## config.mk

```make
export PLATFORM = ihp-sg13g2
export DESIGN_NAME = capture_sequencer_flat
export DESIGN_NICKNAME = d
export VERILOG_FILES = /design/src/rtl/capture_sequencer_if.sv /design/src/rtl/capture_sequencer.sv /design/src/flat_wrapper.sv
export SDC_FILE = /design/constraint.sdc
export NUM_CORES = 1
export LEC_CHECK = 0
export ABC_AREA = 0
export BUFFER_PORTS_ARGS = -buffer_cell sg13g2_buf_4
export CORE_MARGIN = 30
export CORE_UTILIZATION = 35
export DETAILED_ROUTE_END_ITERATION = 8
export PLACE_DENSITY_LB_ADDON = 0.15
export SETUP_SLACK_MARGIN = 0.3
export SYNTH_ARGS = -nofsm -noshare
export SYNTH_HDL_FRONTEND = slang
export SYNTH_SLANG_ARGS = --single-unit
```

## constraint.sdc

```tcl
create_clock -name ps_clk -period 1.5 [get_ports ps_clk]
set_clock_uncertainty 0.2 [all_clocks]
set_input_delay 0.15 -clock ps_clk [delete_from_list [all_inputs] [get_ports ps_clk]]
set_output_delay 0.15 -clock ps_clk [all_outputs]
set_load 0.03 [all_outputs]
```

## src/rtl/capture_sequencer_if.sv

```systemverilog
// capture_sequencer_if: bundles every non-clock signal of the capture sequencer.
//
// Modports:
//   master - the sequencer side. It accepts commands, drives the buffer
//            control, readout start and software-reset requests, and reports status.
//   slave  - the environment side. This is the host, the trigger manager,
//            the capture buffer and the readout engine.
//
// Signals:
//   cmd_valid/cmd_ready/cmd_data         command in; cmd_data MSB = abort, low bits = N
//   trigger_seen                         trigger manager has fired (level)
//   capture_ctl_valid/ready/data         {arm, start, stop} to the capture buffer
//   write_depth_valid                    buffer reports write depth after stop
//   readout_start_valid/ready            readout start request
//   sw_reset_valid/ready                 capture + readout software reset
//   readout_last_ok                      final readout beat accepted
//   busy/done/timeout_err/state          status
interface capture_sequencer_if #(
    parameter int unsigned POST_TRIG_BITS = 16
);
    logic                      cmd_valid;
    logic                      cmd_ready;
    logic [POST_TRIG_BITS:0]   cmd_data;
    logic                      trigger_seen;
    logic                      capture_ctl_valid;
    logic                      capture_ctl_ready;
    logic [2:0]                capture_ctl_data;
    logic                      write_depth_valid;
    logic                      readout_start_valid;
    logic                      readout_start_ready;
    logic                      sw_reset_valid;
    logic                      sw_reset_ready;
    logic                      readout_last_ok;
    logic                      busy;
    logic                      done;
    logic                      timeout_err;
    logic [3:0]                state;

    modport master (
        input  cmd_valid, cmd_data, trigger_seen, capture_ctl_ready, write_depth_valid,
               readout_start_ready, sw_reset_ready, readout_last_ok,
        output cmd_ready, capture_ctl_valid, capture_ctl_data, readout_start_valid,
               sw_reset_valid, busy, done, timeout_err, state
    );

    modport slave (
        output cmd_valid, cmd_data, trigger_seen, capture_ctl_ready, write_depth_valid,
               readout_start_ready, sw_reset_ready, readout_last_ok,
        input  cmd_ready, capture_ctl_valid, capture_ctl_data, readout_start_valid,
               sw_reset_valid, busy, done, timeout_err, state
    );
endinterface

```

## src/rtl/capture_sequencer.sv

```systemverilog
// capture_sequencer: runs one capture from arm to readout.
//
// The sequence is: arm the buffer, wait for the trigger, hold for N
// post-trigger cycles, stop the buffer, wait for its write depth, start the
// readout and wait for the final beat. An abort command accepted in any busy
// state drops the current step and issues a software reset instead.
//
// Ports:
//   ps_clk      sole clock
//   ps_reset_n  asynchronous active-low reset
//   bus         capture_sequencer_if.master (command, buffer control, readout,
//               software reset, status)
//
// Parameters:
//   POST_TRIG_BITS  width of the post-trigger hold count N
//   TIMEOUT_CYCLES  trigger-wait limit; used only with the timeout build
//
// Build option:
//   CAPTURE_SEQUENCER_TIMEOUT_EN - when defined, WAIT_TRIG gives up after
//   TIMEOUT_CYCLES cycles without a trigger. It then sets the sticky timeout_err
//   and aborts. When undefined, there is no timeout counter and timeout_err is
//   tied low.
module capture_sequencer #(
    parameter int unsigned POST_TRIG_BITS = 16,
    parameter int unsigned TIMEOUT_CYCLES = 1_000_000
) (
    input  logic                ps_clk,
    input  logic                ps_reset_n,
    capture_sequencer_if.master bus
);

    typedef enum logic [3:0] {
        StIdle      = 4'd0,
        StArm       = 4'd1,
        StWaitTrig  = 4'd2,
        StPost      = 4'd3,
        StStop      = 4'd4,
        StWaitDepth = 4'd5,
        StStartRo   = 4'd6,
        StReadout   = 4'd7,
        StAbort     = 4'd8
    } state_e;

    localparam logic [2:0] CtlArm  = 3'b100;
    localparam logic [2:0] CtlStop = 3'b001;

    // Elaboration-time sanity check; both parameters must be non-zero.
    if (POST_TRIG_BITS == 0 || TIMEOUT_CYCLES == 0) begin : gen_param_check
        $error("capture_sequencer: POST_TRIG_BITS and TIMEOUT_CYCLES must be non-zero");
    end

    state_e                    state_q;
    logic [POST_TRIG_BITS-1:0] n_q;
    logic [POST_TRIG_BITS-1:0] cnt_q;
    logic                      capture_ctl_valid_q;
    logic [2:0]                capture_ctl_data_q;
    logic                      readout_start_valid_q;
    logic                      sw_reset_valid_q;
    logic                      done_q;

    logic is_abort;
    logic cmd_fire;
    logic abort_fire;
    logic start_fire;
    logic tmo_hit;

    // Abort commands are accepted every cycle. Start commands are accepted
    // only in IDLE.
    assign is_abort   = bus.cmd_data[POST_TRIG_BITS];
    assign bus.cmd_ready = (state_q == StIdle) || is_abort;
    assign cmd_fire   = bus.cmd_valid && bus.cmd_ready;
    assign abort_fire = cmd_fire && is_abort && (state_q != StIdle);
    assign start_fire = cmd_fire && !is_abort && (state_q == StIdle);

`ifdef CAPTURE_SEQUENCER_TIMEOUT_EN
    localparam int unsigned TmoW = $clog2(TIMEOUT_CYCLES + 1);

    logic [TmoW-1:0] tmo_q;
    logic            timeout_err_q;

    // tmo_q counts completed WAIT_TRIG cycles. The limit is reached in the
    // TIMEOUT_CYCLES-th cycle.
    assign tmo_hit = (state_q == StWaitTrig) && !bus.trigger_seen && !abort_fire &&
                     (tmo_q == TmoW'(TIMEOUT_CYCLES - 1));

    always_ff @(posedge ps_clk or negedge ps_reset_n) begin
        if (!ps_reset_n) begin
            tmo_q         <= '0;
            timeout_err_q <= 1'b0;
        end else begin
            if (state_q == StWaitTrig) begin
                tmo_q <= tmo_q + TmoW'(1);
            end else begin
                tmo_q <= '0;
            end
            if (tmo_hit) begin
                timeout_err_q <= 1'b1;
            end else if (start_fire) begin
                timeout_err_q <= 1'b0;
            end
        end
    end

    assign bus.timeout_err = timeout_err_q;
`else
    assign tmo_hit         = 1'b0;
    assign bus.timeout_err = 1'b0;
`endif

    always_ff @(posedge ps_clk or negedge ps_reset_n) begin
        if (!ps_reset_n) begin
            state_q               <= StIdle;
            n_q                   <= '0;
            cnt_q                 <= '0;
            capture_ctl_valid_q   <= 1'b0;
            capture_ctl_data_q    <= 3'b000;
            readout_start_valid_q <= 1'b0;
            sw_reset_valid_q      <= 1'b0;
            done_q                <= 1'b0;
        end else begin
            done_q <= 1'b0;
            if (abort_fire) begin
                // Any same-cycle handshake has already completed on the bus.
                // Only the request is withdrawn here.
                state_q               <= StAbort;
                capture_ctl_valid_q   <= 1'b0;
                capture_ctl_data_q    <= 3'b000;
                readout_start_valid_q <= 1'b0;
                sw_reset_valid_q      <= 1'b1;
            end else begin
                unique case (state_q)
                    StIdle: begin
                        if (start_fire) begin
                            n_q                 <= bus.cmd_data[POST_TRIG_BITS-1:0];
                            state_q             <= StArm;
                            capture_ctl_valid_q <= 1'b1;
                            capture_ctl_data_q  <= CtlArm;
                        end
                    end
                    StArm: begin
                        if (bus.capture_ctl_ready) begin
                            capture_ctl_valid_q <= 1'b0;
                            capture_ctl_data_q  <= 3'b000;
                            state_q             <= StWaitTrig;
                        end
                    end
                    StWaitTrig: begin
                        if (bus.trigger_seen) begin
                            cnt_q   <= n_q;
                            state_q <= StPost;
                        end else if (tmo_hit) begin
                            state_q          <= StAbort;
                            sw_reset_valid_q <= 1'b1;
                        end
                    end
                    StPost: begin
                        // The count reaches zero in this cycle when it is 1.
                        // N=0 also leaves after one POST cycle.
                        if (cnt_q <= POST_TRIG_BITS'(1)) begin
                            cnt_q               <= '0;
                            state_q             <= StStop;
                            capture_ctl_valid_q <= 1'b1;
                            capture_ctl_data_q  <= CtlStop;
                        end else begin
                            cnt_q <= cnt_q - POST_TRIG_BITS'(1);
                        end
                    end
                    StStop: begin
                        if (bus.capture_ctl_ready) begin
                            capture_ctl_valid_q <= 1'b0;
                            capture_ctl_data_q  <= 3'b000;
                            state_q             <= StWaitDepth;
                        end
                    end
                    StWaitDepth: begin
                        if (bus.write_depth_valid) begin
                            readout_start_valid_q <= 1'b1;
                            state_q               <= StStartRo;
                        end
                    end
                    StStartRo: begin
                        if (bus.readout_start_ready) begin
                            readout_start_valid_q <= 1'b0;
                            state_q               <= StReadout;
                        end
                    end
                    StReadout: begin
                        if (bus.readout_last_ok) begin
                            done_q  <= 1'b1;
                            state_q <= StIdle;
                        end
                    end
                    StAbort: begin
                        if (bus.sw_reset_ready) begin
                            sw_reset_valid_q <= 1'b0;
                            state_q          <= StIdle;
                        end
                    end
                    default: begin
                        state_q <= StIdle;
                    end
                endcase
            end
        end
    end

    assign bus.capture_ctl_valid   = capture_ctl_valid_q;
    assign bus.capture_ctl_data    = capture_ctl_data_q;
    assign bus.readout_start_valid = readout_start_valid_q;
    assign bus.sw_reset_valid      = sw_reset_valid_q;
    assign bus.done                = done_q;
    assign bus.busy                = (state_q != StIdle);
    assign bus.state               = state_q;

endmodule
```

## src/flat_wrapper.sv

```systemverilog
// flat-port wrapper written by rule: the top's interface ports become plain ports
module capture_sequencer_flat 
#(
    parameter int unsigned POST_TRIG_BITS = 16,
    parameter int unsigned TIMEOUT_CYCLES = 1_000_000
)
  (ps_clk, ps_reset_n, bus_cmd_valid, bus_cmd_data, bus_trigger_seen, bus_capture_ctl_ready, bus_write_depth_valid, bus_readout_start_ready, bus_sw_reset_ready, bus_readout_last_ok, bus_cmd_ready, bus_capture_ctl_valid, bus_capture_ctl_data, bus_readout_start_valid, bus_sw_reset_valid, bus_busy, bus_done, bus_timeout_err, bus_state);
  capture_sequencer_if #(.POST_TRIG_BITS(POST_TRIG_BITS)) bus_i ();
  input  logic ps_clk;
  input  logic ps_reset_n;
  input wire logic [$bits(bus_i.cmd_valid)-1:0] bus_cmd_valid;
  input wire logic [$bits(bus_i.cmd_data)-1:0] bus_cmd_data;
  input wire logic [$bits(bus_i.trigger_seen)-1:0] bus_trigger_seen;
  input wire logic [$bits(bus_i.capture_ctl_ready)-1:0] bus_capture_ctl_ready;
  input wire logic [$bits(bus_i.write_depth_valid)-1:0] bus_write_depth_valid;
  input wire logic [$bits(bus_i.readout_start_ready)-1:0] bus_readout_start_ready;
  input wire logic [$bits(bus_i.sw_reset_ready)-1:0] bus_sw_reset_ready;
  input wire logic [$bits(bus_i.readout_last_ok)-1:0] bus_readout_last_ok;
  output wire logic [$bits(bus_i.cmd_ready)-1:0] bus_cmd_ready;
  output wire logic [$bits(bus_i.capture_ctl_valid)-1:0] bus_capture_ctl_valid;
  output wire logic [$bits(bus_i.capture_ctl_data)-1:0] bus_capture_ctl_data;
  output wire logic [$bits(bus_i.readout_start_valid)-1:0] bus_readout_start_valid;
  output wire logic [$bits(bus_i.sw_reset_valid)-1:0] bus_sw_reset_valid;
  output wire logic [$bits(bus_i.busy)-1:0] bus_busy;
  output wire logic [$bits(bus_i.done)-1:0] bus_done;
  output wire logic [$bits(bus_i.timeout_err)-1:0] bus_timeout_err;
  output wire logic [$bits(bus_i.state)-1:0] bus_state;
  assign bus_i.cmd_valid = bus_cmd_valid;
  assign bus_i.cmd_data = bus_cmd_data;
  assign bus_i.trigger_seen = bus_trigger_seen;
  assign bus_i.capture_ctl_ready = bus_capture_ctl_ready;
  assign bus_i.write_depth_valid = bus_write_depth_valid;
  assign bus_i.readout_start_ready = bus_readout_start_ready;
  assign bus_i.sw_reset_ready = bus_sw_reset_ready;
  assign bus_i.readout_last_ok = bus_readout_last_ok;
  assign bus_cmd_ready = bus_i.cmd_ready;
  assign bus_capture_ctl_valid = bus_i.capture_ctl_valid;
  assign bus_capture_ctl_data = bus_i.capture_ctl_data;
  assign bus_readout_start_valid = bus_i.readout_start_valid;
  assign bus_sw_reset_valid = bus_i.sw_reset_valid;
  assign bus_busy = bus_i.busy;
  assign bus_done = bus_i.done;
  assign bus_timeout_err = bus_i.timeout_err;
  assign bus_state = bus_i.state;
  capture_sequencer #(.POST_TRIG_BITS(POST_TRIG_BITS), .TIMEOUT_CYCLES(TIMEOUT_CYCLES)) u_core (.ps_clk(ps_clk), .ps_reset_n(ps_reset_n), .bus(bus_i));
endmodule
```

# Word level (Yosys, flattened, before mapping)
# Index checks and enable logic that the tools add are counted.
[totals]
register_bits = 43
inputBits = 26
out_inout_bits = 14
wordCells = 85
[op_classes]
addsub = 1
n_lt_le_gt_ge = 1
eq_ne = 19
n_mux = 34
n_bitwise = 1
n_reduce_logical = 21
[op_table]
columns = ["operator", "n"]
rows = [
  ["$mux 4", 10],
  ["$pmux 4 s9", 1],
  ["$mux 16", 2],
  ["$pmux 16 s2", 1],
  ["$ne 3x2->1 const B", 7],
  ["$eq 4x3->1 const B", 4],
  ["$le 16x1->1 const B", 1],
  ["$sub 16x1->16 const B", 1],
  ["$mux 1", 13],
  ["$mux 3", 4],
  ["$ne 3x1->1 const B", 3],
  ["$pmux 3 s3", 1],
  ["$reduce_and 3->1", 3],
  ["$reduce_and 9->1", 1],
  ["$eq 4x2->1 const B", 2],
  ["$reduce_bool 4->1", 2],
  ["$reduce_bool 2->1", 3],
  ["$logic_and 1x1->1", 5],
  ["$eq 4x1->1 const B", 1],
  ["$eq 4x4->1 const B", 1],
  ["$logic_not 4->1", 1],
  ["$reduce_and 4->1", 1],
  ["$pmux 1 s3", 1],
  ["$reduce_bool 3->1", 1],
  ["other kinds (7)", 7],
]

# Longest topological paths before layout
# Gate-level depths: netlist of the first run.
[depth]
ltp_word = 8
mapped_depth = 8
ltp_nobuf = 5

# Least setup slack after synthesis of the first run
# No wires, ideal clock.
[synth_timing]
path_kind = "register -> register"
start = "register u_core.state_q[0] (netlist: u_core.bus.state[0])"
end = "register u_core.cnt_q[6]"
setup_time_ps = 117
t_arrival_ps = 1104
required_time_ps = 1183
slack_ps = 79
path_stages_with_launch = 8
path_buffers = 2
period_less_slack_ps = 1421
cell_sequence = "dfrbpq_1 > buf_8 > nand2_2 > nor3_2 > nand2_2 > buf_4 > o21ai_1 > a21o_1"
[synth_between]
elab_chain_len = 7
elab_cells_between_ends = 13
classes_between = "3 x eq/ne; 1 x mux; 1 x bitwise; 8 x reduce/logical"
[synth_rtl]
columns = ["item", "line_no", "text"]
rows = [
  ["start: declaration", "capture_sequencer.sv:52", "state_e state_q;"],
  ["start signal: assignment", "capture_sequencer.sv:112", "state_q <= StIdle;"],
  ["start signal: assignment", "capture_sequencer.sv:125", "state_q <= StAbort;"],
  ["start signal: assignment", "capture_sequencer.sv:135", "state_q <= StArm;"],
  ["$logic_not 4->1", "capture_sequencer.sv:70", "assign bus.cmd_ready = (state_q == StIdle) || is_abort;"],
  ["$logic_or 1x1->1", "capture_sequencer.sv:70", ""],
  ["$logic_and 1x1->1", "capture_sequencer.sv:71", "assign cmd_fire = bus.cmd_valid && bus.cmd_ready;"],
  ["$logic_and 1x1->1 (2 in series)", "capture_sequencer.sv:72", "assign abort_fire = cmd_fire && is_abort && (state_q != StIdle);"],
  ["$not 1->1 (no source line)", "--", ""],
  ["$reduce_and 3->1 (no source line)", "--", ""],
  ["end signal: assignment", "capture_sequencer.sv:149", "cnt_q <= n_q;"],
  ["end signal: assignment", "capture_sequencer.sv:165", "cnt_q <= cnt_q - POST_TRIG_BITS'(1);"],
  ["end: declaration", "capture_sequencer.sv:54", "logic [POST_TRIG_BITS-1:0] cnt_q;"],
]
# Parallel ways exist; a longest one is shown, timed or not.
# A chain may end at the register's enable or synchronous reset.

# Worst setup path after layout of the first run
[layout_timing]
start = "register u_core.cnt_q[5]"
end = "register u_core.state_q[1] (netlist: u_core.bus.state[1])"
[layout_between]
elab_chain_len = 3
[layout_rtl]
columns = ["item", "line_no", "text"]
rows = [
  ["$le 16x1->1", "capture_sequencer.sv:159", "if (cnt_q <= POST_TRIG_BITS'(1)) begin"],
  ["$ne 3x1->1 (no source line)", "--", ""],
  ["$reduce_and 9->1 (no source line)", "--", ""],
  ["end signal: assignment", "capture_sequencer.sv:161", "state_q <= StStop;"],
  ["end signal: assignment", "capture_sequencer.sv:172", "state_q <= StWaitDepth;"],
  ["end signal: assignment", "capture_sequencer.sv:178", "state_q <= StStartRo;"],
]
# Every way passes these cells.

==> impl_results.md, run 1 <==
* Critical Path Source Type: flop
* All-Layer GR Usage at 4.82%
* # Taps at 0
* Via count at 2358
* Crit path max fanout at 8
* Yosys cell types at 31
* Core area at 0.0122 mm²
* Critical Path AT at 1.31 ns
* Max VDD drop at 9330 µV
* Slew @ Worst Pin at 0.225 ns
* Hold_sp: bus_readout_start_ready
* Final setup fails at 0
* Initial antenna violation count at 0
* Total CTS buffers at 9
* Setup TNS at 0 ns
* Residual DRC count at 0
* Port Buffers at 37
* Starting DRT DRC Count at 134
* Multi-input gate area at 0.00219 mm²
* Most common cell after layout, fill and taps aside: buf_1
* Setup ws final at 0.0958 ns
* Most frequent cells in the layout: buf_1, buf_4, dfrbpq_1
* Top-area cell type share of the netlist area at 47.5%
* Final-stage net count at 427
* Crit share post-route at 93.6%
* Register area share after synthesis at 47.5%
* Antenna viol nets, final at 0
* Die span in y at 171 µm
* Top-level port count at 40
* Setup Slack @ Placement at -0.000422 ns
* Skew-Pair Late Insertion Delay at 0.23 ns
* Clk buf depth at 2
* Share of cells above drive strength 1 at 31.1%
* Layout Cells excl Fill at 405
* Post-Synthesis Cell Area at 0.00433 mm²
* Critical R2R Launch: u_core.cnt_q[5]$_DFFE_PN0P_
* Unrepaired setup endpoints after global routing: true
* Wire per inst at 25.1 µm
* Rows at 29
* DP HPWL at 7240 µm
* Fill cell total of the finished layout at 691
* P per Cell Area at 832 mW/mm²
* Power Total at 5.40 mW
* GP Congestion at 0.480
* Initial Util at 35.7%
* Status: finished clean
* Num Clock Sinks at 42
* Critical path's most frequent cell: buf_2
* Worst r2r path cells at 8
* Vias per inst at 5.82
* Die W at 171 µm
* Pins over their fanout limit at 0
* Placed insts at 330
* H-tree levels at 3
* Vias in the first global route at 2533
* GR Overflow Total at 0
* DR pass1 iterations at 4
* Synth Flop Type: dfrbpq_1
* CTS tree: done
* Total Wirelength at 10200 µm
* Diode count at 0
* Req. time, crit path at 1.41 ns
* Post-Syn Instances at 265
* Area leader, netlist: dfrbpq_1
* CTS root buffer: buf_4
* Reg2reg end: u_core.bus.state[1]$_DFFE_PN0P_
* Worst min-delay path class: primary input to flop
* CP peak stage delay at 0.19 ns
* #FFs+latches synth at 42
* Hold Vio Cnt, Final at 0
* MaxCap Viol Count at 0
* Synth warnings at 1
* Clock edge transition at the registers on the reported setup and hold paths at 0.05 ns
* Utilization after layout at 53.4%
* Top cells by area, synth: dfrbpq_1, mux2_1, a21oi_1
* Avg Inst Size Synth at 16.4 µm²
* WHS Endpoint: u_core.bus.readout_start_valid$_DFFE_PN0P_
* DIE AREA at 0.0293 mm²
* Cells along the critical path: buf_2 > nor4_2 > nand4_1 > buf_2 > buf_4 > a221oi_1 > a21o_1 > o21ai_1
* First-pass GRT wire length at 16000 µm
* Worst Hold Depth at 4
* Slowest-stage cell, CP: dfrbpq_2
* Setup Crit Path Kind: flop to flop
* Area grow syn2layout at 49.7%
* R2R Setup Slk at 0.1 ns
* P_leak at 404 nW
* Largest net degree at the start of global routing at 9
* Fmax at 0.712 GHz
* Slew headroom at 91.0%
* Crit end category: flop
* Min Tclk post-route at 1.40 ns
* Slew Viols, Final at 0
* Storage cell area at 0.00207 mm²
[through the flow]
step,hold slack (ns),area (µm²)
floorplan,0.0362,4470
global placement,0.0978,5110
detailed placement,0.100,5110
CTS,0.00248,6240
global route,0.00841,6490
finish,0.0213,6490
[synthesized netlist by cell type, types with 4 or more instances]
| cell | instances |
|---|---|
| nand4_1 | 5 |
| buf_1 | 14 |
| and2_1 | 4 |
| inv_1 | 8 |
| nor2b_1 | 4 |
| nand2_1 | 15 |
| nand2b_1 | 13 |
| dfrbpq_1 | 42 |
| nand3_1 | 20 |
| a221oi_1 | 5 |
| o21ai_1 | 18 |
| a21o_1 | 16 |
| nor4_1 | 8 |
| nor2_1 | 13 |
| mux2_1 | 18 |
| a21oi_1 | 23 |
| nor3_1 | 9 |
| buf_2 | 6 |
[sequential cells by signal, summed over array words and instances, names as in the netlist]
| name | count |
|---|---|
| u_core.bus.sw_reset_valid | 1 |
| u_core.bus.readout_start_valid | 1 |
| u_core.bus.done | 1 |
| u_core.cnt_q | 16 |
| u_core.bus.capture_ctl_valid | 1 |
| u_core.bus.state | 4 |
| u_core.bus.capture_ctl_data | 2 |
| u_core.n_q | 16 |
[layout make-up]
class	instances	share of cell area (%)
sequential	42	31.9
timing repair buffer	147	30.7
inverter	8	0.867
clock inverter	6	0.503
multi-input combinational	191	33.8
tie	2	0.224
clock buffer	9	2.01
[cell families (layout without fill, tap and decap cells)]
group / after synthesis / in the layout / share of synthesized area [%]
other: 1 / 2 / 0.167
and+or+nand+nor: 107 / 107 / 23.0
xor gates and xnor gates: 1 / 1 / 0.335
DFF: 42 / 42 / 47.5
buffers and inverters: 31 / 170 / 5.82
muxes: 18 / 18 / 7.53
AOI/OAI and AO/OA: 65 / 65 / 15.7
[power breakdown]
part	switching [mW]	internal, mW
Combinational	1.09	1.37
Sequential	0.228	2.22
Clock	0.260	0.232
Total	1.58	3.82
[layer usage]
metal   global-route usage [%]  wire length (µm)
Metal2                    11.7              5370
Metal3                    7.98              4570
Metal4                  0.0154               225
Metal5                       0                 0
[critical path: cells and delay by family (launching register included)]
| kind | cells | cell delay (ns) |
|---|---|---|
| flip-flops | 1 | 0.19 |
| AO/OA/AOI/OAI | 3 | 0.35 |
| buffers and inverters | 3 | 0.30 |
| AND/OR/NAND/NOR | 2 | 0.25 |
[worst max-delay path by stage]
stage	slack [ns]	to	startpoint	cells past startpoint
finish	0.1	u_core.bus.state[1]$_DFFE_PN0P_	u_core.cnt_q[5]$_DFFE_PN0P_	8
detailed placement	-0.0004	u_core.bus.state[1]$_DFFE_PN0P_	u_core.cnt_q[7]$_DFFE_PN0P_	7
global route	0.01	u_core.bus.capture_ctl_valid$_DFFE_PN0P_	u_core.cnt_q[5]$_DFFE_PN0P_	7
global placement	0.01	u_core.cnt_q[9]$_DFFE_PN0P_	u_core.cnt_q[4]$_DFFE_PN0P_	7
CTS	0.10	u_core.cnt_q[9]$_DFFE_PN0P_	u_core.cnt_q[5]$_DFFE_PN0P_	7
floorplan	0.13	u_core.cnt_q[6]$_DFFE_PN0P_	u_core.bus.state[0]$_DFFE_PN0P_	7
[timing repair]
item	CTS	global route
pin swaps	35	26
endpoints found under the hold margin	19	1
hold buffers	19	1
setup buffers	33	7
endpoints found under the setup margin	42	42
gates resized for setup	67	22
cloned	0	0
Power figures use the tool's default switching activity.
==> inputs of run 2 (changes only) <==
Settings changed: ABC_CLOCK_PERIOD_IN_PS from default to 1500, CORE_ASPECT_RATIO from default to 0.8.
==> run 2 against run 1 <==
Via count grew 4.4%. Total power rose by 0.52%. Global-route usage down 0.084 points. Worst hold slack gained 0.0017 ns. Critical endpoint is now u_core.bus.capture_ctl_valid$_DFFE_PN0P_. Largest power group unchanged. Highest routed layer is now Metal5.
==> impl_results.md, run 2 (synthesis results as in run 1) <==
* Final setup fails at 0 (unchanged)
* P per Cell Area at 825 mW/mm² (was 832 mW/mm²)
* Unrepaired setup endpoints after global routing: true (unchanged)
* WHS at 0.0230 ns (was 0.0213 ns)
* Seq pwr share at 45.2% (was 45.3%)
* DR pass1 iterations at 4 (unchanged)
* H-tree levels at 3 (unchanged)
* Switching Fraction at 29.3% (was 29.2%)
* Wire per inst at 25.4 µm (was 25.1 µm)
* Vias per inst at 5.87 (was 5.82)
* Die W at 184 µm (was 171 µm)
* Skew-Pair Late Insertion Delay at 0.23 ns (about the same)
* Status: finished clean (unchanged)
* Port Buffers at 37 (unchanged)
* Switching power at 1.59 mW (was 1.58 mW)
* Reg2reg end: u_core.bus.capture_ctl_valid$_DFFE_PN0P_ (was u_core.bus.state[1]$_DFFE_PN0P_)
* Rows at 26 (was 29)
* GR Overflow Total at 0 (unchanged)
* CP peak stage delay at 0.22 ns (was 0.19 ns)
* Cells along the critical path: nor4_2 > nand4_1 > buf_2 > a221oi_1 > a21o_1 > a21oi_1 (was buf_2 > nor4_2 > nand4_1 > buf_2 > buf_4 > a221oi_1 > a21o_1 > o21ai_1)
* Hold_sp: bus_readout_start_ready (unchanged)
* Die span in y at 160 µm (was 171 µm)
* # Taps at 0 (unchanged)
* Fmax at 0.707 GHz (was 0.712 GHz)
* Critical R2R Launch: u_core.cnt_q[7]$_DFFE_PN0P_ (was u_core.cnt_q[5]$_DFFE_PN0P_)
* Share of cells above drive strength 1 at 27.9% (was 31.1%)
* Min Tclk post-route at 1.41 ns (was 1.40 ns)
* Logic pwr share at 45.5% (was 45.6%)
* DP HPWL at 7460 µm (was 7240 µm)
* Clk buf depth at 2 (unchanged)
* Slew @ Worst Pin at 0.228 ns (was 0.225 ns)
* Setup TNS at 0 ns (unchanged)
* R2R Setup Slk at 0.09 ns (was 0.1 ns)
* Clock edge transition at the registers on the reported setup and hold paths at 0.04 ns (was 0.05 ns)
* Via count at 2461 (was 2358)
* Slowest-stage cell, CP: a221oi_1 (was dfrbpq_2)
* Worst Hold Depth at 4 (unchanged)
* Hold Vio Cnt, Final at 0 (unchanged)
* Area grow syn2layout at 51.8% (was 49.7%)
* Starting DRT DRC Count at 154 (was 134)
* Crit share post-route at 94.3% (was 93.6%)
* Setup crit start: u_core.cnt_q[7]$_DFFE_PN0P_ (was u_core.cnt_q[5]$_DFFE_PN0P_)
* Total CTS buffers at 9 (unchanged)
* Core area at 0.0122 mm² (about the same)
* Worst min-delay path class: primary input to flop (unchanged)
* WHS Endpoint: u_core.bus.readout_start_valid$_DFFE_PN0P_ (unchanged)
* Critical Path AT at 1.33 ns (was 1.31 ns)
* Largest net degree at the start of global routing at 9 (unchanged)
* Most frequent cells in the layout: buf_1, buf_4, dfrbpq_1 (unchanged)
* Slew Viols, Final at 0 (unchanged)
* MaxCap Viol Count at 0 (unchanged)
* Worst r2r path cells at 6 (was 8)
* Most common cell after layout, fill and taps aside: buf_1 (unchanged)
* Top-level port count at 40 (unchanged)
* Clk pwr share at 9.3% (was 9.1%)
* Crit path max fanout at 4 (was 8)
* Initial Util at 35.6% (was 35.7%)
* All-Layer GR Usage at 4.74% (was 4.82%)
* Diode count at 0 (unchanged)
* CTS root buffer: buf_4 (unchanged)
* Antenna viol nets, final at 0 (unchanged)
* Crit end category: flop (unchanged)
* CTS tree: done (unchanged)
* Power Internal at 3.84 mW (was 3.82 mW)
* Pins over their fanout limit at 0 (unchanged)
* Vias in the first global route at 2522 (was 2533)
* Initial antenna violation count at 0 (unchanged)
* First-pass GRT wire length at 15900 µm (was 16000 µm)
* Critical Path Source Type: flop (unchanged)
* Max VDD drop at 10800 µV (was 9330 µV)
* DIE AREA at 0.0294 mm² (was 0.0293 mm²)
* P_leak at 403 nW (was 404 nW)
* GP Congestion at 0.480 (about the same)
* Req. time, crit path at 1.41 ns (about the same)
* Fill cell total of the finished layout at 671 (was 691)
* Final-stage net count at 440 (was 427)
* Num Clock Sinks at 42 (unchanged)
* Total Wirelength at 10600 µm (was 10200 µm)
* Slew headroom at 90.9% (was 91.0%)
* Residual DRC count at 0 (unchanged)
* Setup Crit Path Kind: flop to flop (unchanged)
==> run 2: cell count changes in the layout (fill, tap and decap cells not counted), sizes merged <==
cell	before	now
buf	136	148
dlygate4sd3	20	22
==> run 2: layer usage <==
metal	GRT usage, %	routed length, µm	up-vias
Metal1	-	-	1287
Metal2	11.3	5480	1096
Metal3	7.93	4770	74
Metal4	0.0591	386	4
Metal5	0	11	-
==> run 2: per-stage QoR <==
| step | utilization, % | cells | area [µm²] | power, mW | setup slack (ns) |
|---|---|---|---|---|---|
| after floorplan | - | 266 | 4470 | 3.61 | 0.135 |
| after global placement | 41.9 | 329 | 5100 | 4.07 | 0.0671 |
| after detailed placement | 41.9 | 329 | 5100 | 4.07 | 0.0214 |
| after CTS | 50.6 | 399 | 6160 | 5.02 | 0.0887 |
| after global routing | 54.1 | 419 | 6580 | 5.71 | -0.00393 |
| final | 54.1 | 419 | 6580 | 5.43 | 0.0862 |
==> run 2: timing repair <==
| action | 4_1_cts | 5_1_grt |
|---|---|---|
| endpoints found under the hold margin | 24 | 1 |
| hold buffers | 21 | 1 |
| gates resized for setup | 44 | 30 |
| pin swaps | 31 | 21 |
| endpoints found under the setup margin | 42 | 41 |
| setup buffers | 33 | 19 |
==> run 2: power by group through the flow <==
stage / logic (mW) / clock network (mW) / registers, mW
after floorplan: 1.13 / 0 / 2.48
after global placement: 1.61 / 0 / 2.46
after detailed placement: 1.61 / 0 / 2.47
after CTS: 2.05 / 0.520 / 2.45
after global routing: 2.65 / 0.564 / 2.49
final: 2.47 / 0.504 / 2.45
==> run 2: worst max-delay path by stage <==
stage	endpoint	slack [ns]	cells after the start
6_report	u_core.bus.capture_ctl_valid$_DFFE_PN0P_	0.09	6
5_1_grt	u_core.bus.capture_ctl_valid$_DFFE_PN0P_	-0.004	6
4_1_cts	u_core.bus.capture_ctl_valid$_DFFE_PN0P_	0.09	6
3_5_place_dp	u_core.bus.capture_ctl_valid$_DFFE_PN0P_	0.02	6
3_3_place_gp	u_core.bus.capture_ctl_valid$_DFFE_PN0P_	0.07	6
2_1_floorplan	u_core.cnt_q[6]$_DFFE_PN0P_	0.13	7
==> run 2: layout make-up <==
class                   count  area [µm²]  share of cell area, %
inverters                   8        56.2                  0.855
multi-input cells         191        2160                   32.8
clock inverters             6        32.7                  0.496
clock buffers              10         138                   2.10
repair buffers            160        2100                   32.0
tie cells                   2        14.5                  0.221
flip-flops and latches     42        2070                   31.5
==> run 2: worst max-delay path: cells and delay by family (launching register included) <==
kind	cells	cell delay [ns]
AND/OR/NAND/NOR	2	0.32
AO/OA/AOI/OAI	3	0.43
buffers and inverters	1	0.13
flip-flops	1	0.20
==> inputs of run 3 (changes only) <==
Settings changed: CORE_UTILIZATION 35 to 31.
==> run 3 against run 2 <==
Core utilization shrank 5.5 points. Design area shrank 0.91%. Clock power grew 4.4%.
==> impl_results.md, run 3 (synthesis results as in run 1) <==
* Share of cells above drive strength 1 at 28.0% (was 27.9%)
* First-pass GRT wire length at 16400 µm (was 15900 µm)
* Min Tclk post-route at 1.46 ns (was 1.41 ns)
* Max VDD drop at 5660 µV (was 10800 µV)
* Area grow syn2layout at 50.4% (was 51.8%)
* Final instance area at 0.00652 mm² (was 0.00658 mm²)
* Slowest-stage cell, CP: dfrbpq_1 (was a221oi_1)
* Crit path max fanout at 5 (was 4)
* GR Util Metal4 at 0% (was 0.0591%)
* MaxCap Viol Count at 0 (unchanged)
* Critical Path AT at 1.40 ns (was 1.33 ns)
* H-tree levels at 3 (unchanged)
* P per Cell Area at 825 mW/mm² (about the same)
* Clk buf depth at 2 (unchanged)
* Pins over their fanout limit at 0 (unchanged)
* Slew Viols, Final at 0 (unchanged)
* Initial Util at 32.3% (was 35.6%)
* Wire per inst at 25.3 µm (was 25.4 µm)
* Top-level port count at 40 (unchanged)
* Grt peak-use layer: Metal2 (unchanged)
* Reg2reg end: u_core.cnt_q[7]$_DFFE_PN0P_ (was u_core.bus.capture_ctl_valid$_DFFE_PN0P_)
* Diode count at 0 (unchanged)
* Worst r2r path cells at 9 (was 6)
* Num Clock Sinks at 42 (unchanged)
* Delay-heaviest family, CP: simple AND/OR/NAND/NOR gates (was compound AO/OA/AOI/OAI gates)
* Rows at 27 (was 26)
* Most frequent cells in the layout: buf_1, buf_4, dfrbpq_1 (unchanged)
* Slew @ Worst Pin at 0.253 ns (was 0.228 ns)
* Port Buffers at 37 (unchanged)
* DIE AREA at 0.0319 mm² (was 0.0294 mm²)
* DP HPWL at 7550 µm (was 7460 µm)
* Power Total at 5.38 mW (was 5.43 mW)
* All-Layer GR Usage at 4.50% (was 4.74%)
* Largest net degree at the start of global routing at 9 (unchanged)
* Crit end category: flop (unchanged)
* Die W at 192 µm (was 184 µm)
* Placed insts at 329 (unchanged)
* Critical path's most frequent cell: buf_1
* Die span in y at 166 µm (was 160 µm)
* Setup Crit Path Kind: flop to flop (unchanged)
* Most common cell after layout, fill and taps aside: buf_1 (unchanged)
* Residual DRC count at 0 (unchanged)
* Vias in the first global route at 2537 (was 2522)
* CP bufs+invs at 4 (was 1)
* Placed Area at 0.00514 mm² (was 0.00510 mm²)
* Final setup fails at 0 (unchanged)
* Metal2 Use GR at 10.4% (was 11.3%)
* Worst min-delay path class: primary input to flop (unchanged)
* Global routing usage on Metal3 at 7.82% (was 7.93%)
* Vias per inst at 5.86 (was 5.87)
* P_leak at 486 nW (was 403 nW)
* Final-stage net count at 439 (was 440)
* Total CTS buffers at 9 (unchanged)
* Setup TNS at 0 ns (unchanged)
* CTS root buffer: buf_4 (unchanged)
* WHS Endpoint: u_core.bus.capture_ctl_data[2]$_DFFE_PN0P_ (was u_core.bus.readout_start_valid$_DFFE_PN0P_)
* Slew headroom at 89.9% (was 90.9%)
* # Taps at 0 (unchanged)
* Hold Vio Cnt, Final at 0 (unchanged)
* Fill cell total of the finished layout at 766 (was 671)
* Critical Path Source Type: flop (unchanged)
* R2R Setup Slk at 0.04 ns (was 0.09 ns)
* Layout Cells excl Fill at 418 (was 419)
* Core area at 0.0134 mm² (was 0.0122 mm²)
* Unrepaired setup endpoints after global routing: true (unchanged)
* Hold_sp: bus_cmd_data[16] (was bus_readout_start_ready)
* GP Congestion at 0.484 (was 0.480)
* Status: finished clean (unchanged)
* Critical R2R Launch: u_core.cnt_q[14]$_DFFE_PN0P_ (was u_core.cnt_q[7]$_DFFE_PN0P_)
* Worst Hold Depth at 4 (unchanged)
* Antenna viol nets, final at 0 (unchanged)
* Initial antenna violation count at 0 (unchanged)
* Fmax at 0.685 GHz (was 0.707 GHz)
* Total Wirelength at 10600 µm (about the same)
* Crit share post-route at 97.3% (was 94.3%)
* Req. time, crit path at 1.43 ns (was 1.41 ns)
* Starting DRT DRC Count at 140 (was 154)
* Via count at 2451 (was 2461)
* Cells along the critical path: nor4_1 > nand4_1 > buf_4 > buf_1 > buf_8 > buf_1 > nand3_1 > a21oi_1 > a21o_1 (was nor4_2 > nand4_1 > buf_2 > a221oi_1 > a21o_1 > a21oi_1)
* GR Overflow Total at 0 (unchanged)
* Clock edge transition at the registers on the reported setup and hold paths at 0.05 ns (was 0.04 ns)
* CTS tree: done (unchanged)
* CP peak stage delay at 0.21 ns (was 0.22 ns)
* DR pass1 iterations at 4 (unchanged)
* Skew-Pair Late Insertion Delay at 0.24 ns (was 0.23 ns)
-- run 3: cell count changes in the layout (fill, tap and decap cells not counted) --
| cell | previous run | this run |
|---|---|---|
| buf_16 | 3 | 1 |
| nor3_1 | 3 | 2 |
| and4_1 | 0 | 1 |
| buf_4 | 48 | 52 |
| a21oi_1 | 21 | 20 |
| dfrbpq_1 | 34 | 35 |
| buf_1 | 66 | 63 |
| buf_8 | 20 | 18 |
| nor3_2 | 7 | 8 |
| dlygate4sd3_1 | 22 | 24 |
| and4_2 | 1 | 0 |
| a21oi_2 | 2 | 3 |
| dfrbpq_2 | 8 | 7 |
-- run 3: stage by stage --
stage,worst slack [ns],utilization (%),hold WS [ns]
floorplan,0.135,-,0.0362
global placement,0.0560,38.3,0.110
detailed placement,0.0438,38.3,0.111
CTS,0.0986,45.8,0.00577
global route,-0.0135,48.6,0.00690
finish,0.0398,48.6,0.0207
-- run 3: worst max-delay path by stage --
stage | slack (ns) | cells after the start | startpoint | endpoint
6_report | 0.04 | 9 | u_core.cnt_q[14]$_DFFE_PN0P_ | u_core.cnt_q[7]$_DFFE_PN0P_
3_3_place_gp | 0.06 | 6 | u_core.cnt_q[6]$_DFFE_PN0P_ | u_core.cnt_q[13]$_DFFE_PN0P_
4_1_cts | 0.1 | 6 | u_core.cnt_q[11]$_DFFE_PN0P_ | u_core.bus.capture_ctl_valid$_DFFE_PN0P_
3_5_place_dp | 0.04 | 6 | u_core.cnt_q[10]$_DFFE_PN0P_ | u_core.bus.capture_ctl_valid$_DFFE_PN0P_
2_1_floorplan | 0.13 | 7 | u_core.bus.state[0]$_DFFE_PN0P_ | u_core.cnt_q[6]$_DFFE_PN0P_
5_1_grt | -0.01 | 9 | u_core.cnt_q[11]$_DFFE_PN0P_ | u_core.cnt_q[7]$_DFFE_PN0P_
-- run 3: where the power goes --
group,internal [mW],switching (mW)
Combinational,1.34,1.06
Sequential,2.21,0.239
Clock,0.240,0.285
Total,3.79,1.58
-- run 3: metal layers --
layer   routed length (µm)  vias to the layer above
Metal1                   -                     1284
Metal2                5380                     1117
Metal3                4920                       48
Metal4                 268                        2
Metal5                   0                        -
-- run 3: worst min-delay path, delay by kind of cell --
family | cells | cell delay, ns
simple gates | 2 | 0.15
compound gates | 1 | 0.06
buf+inv | 1 | 0.07
-- run 3: area by class of cell --
class	count	area, µm²	share of cell area (%)
clock inverter	6	32.7	0.501
clock buffer	10	138	2.12
timing repair buffer	159	2040	31.2
multi-input combinational	191	2170	33.3
tie	2	14.5	0.223
inverter	8	56.2	0.863
sequential	42	2070	31.8
-- run 3: what timing repair did --
item | 4_1_cts | 5_1_grt
gates resized for setup | 37 | 26
endpoints found under the hold margin | 24 | 1
pin swaps | 31 | 23
gates cloned | 0 | 0
setup buffers | 26 | 23
setup endpoints to repair | 41 | 43
hold buffers | 23 | 1
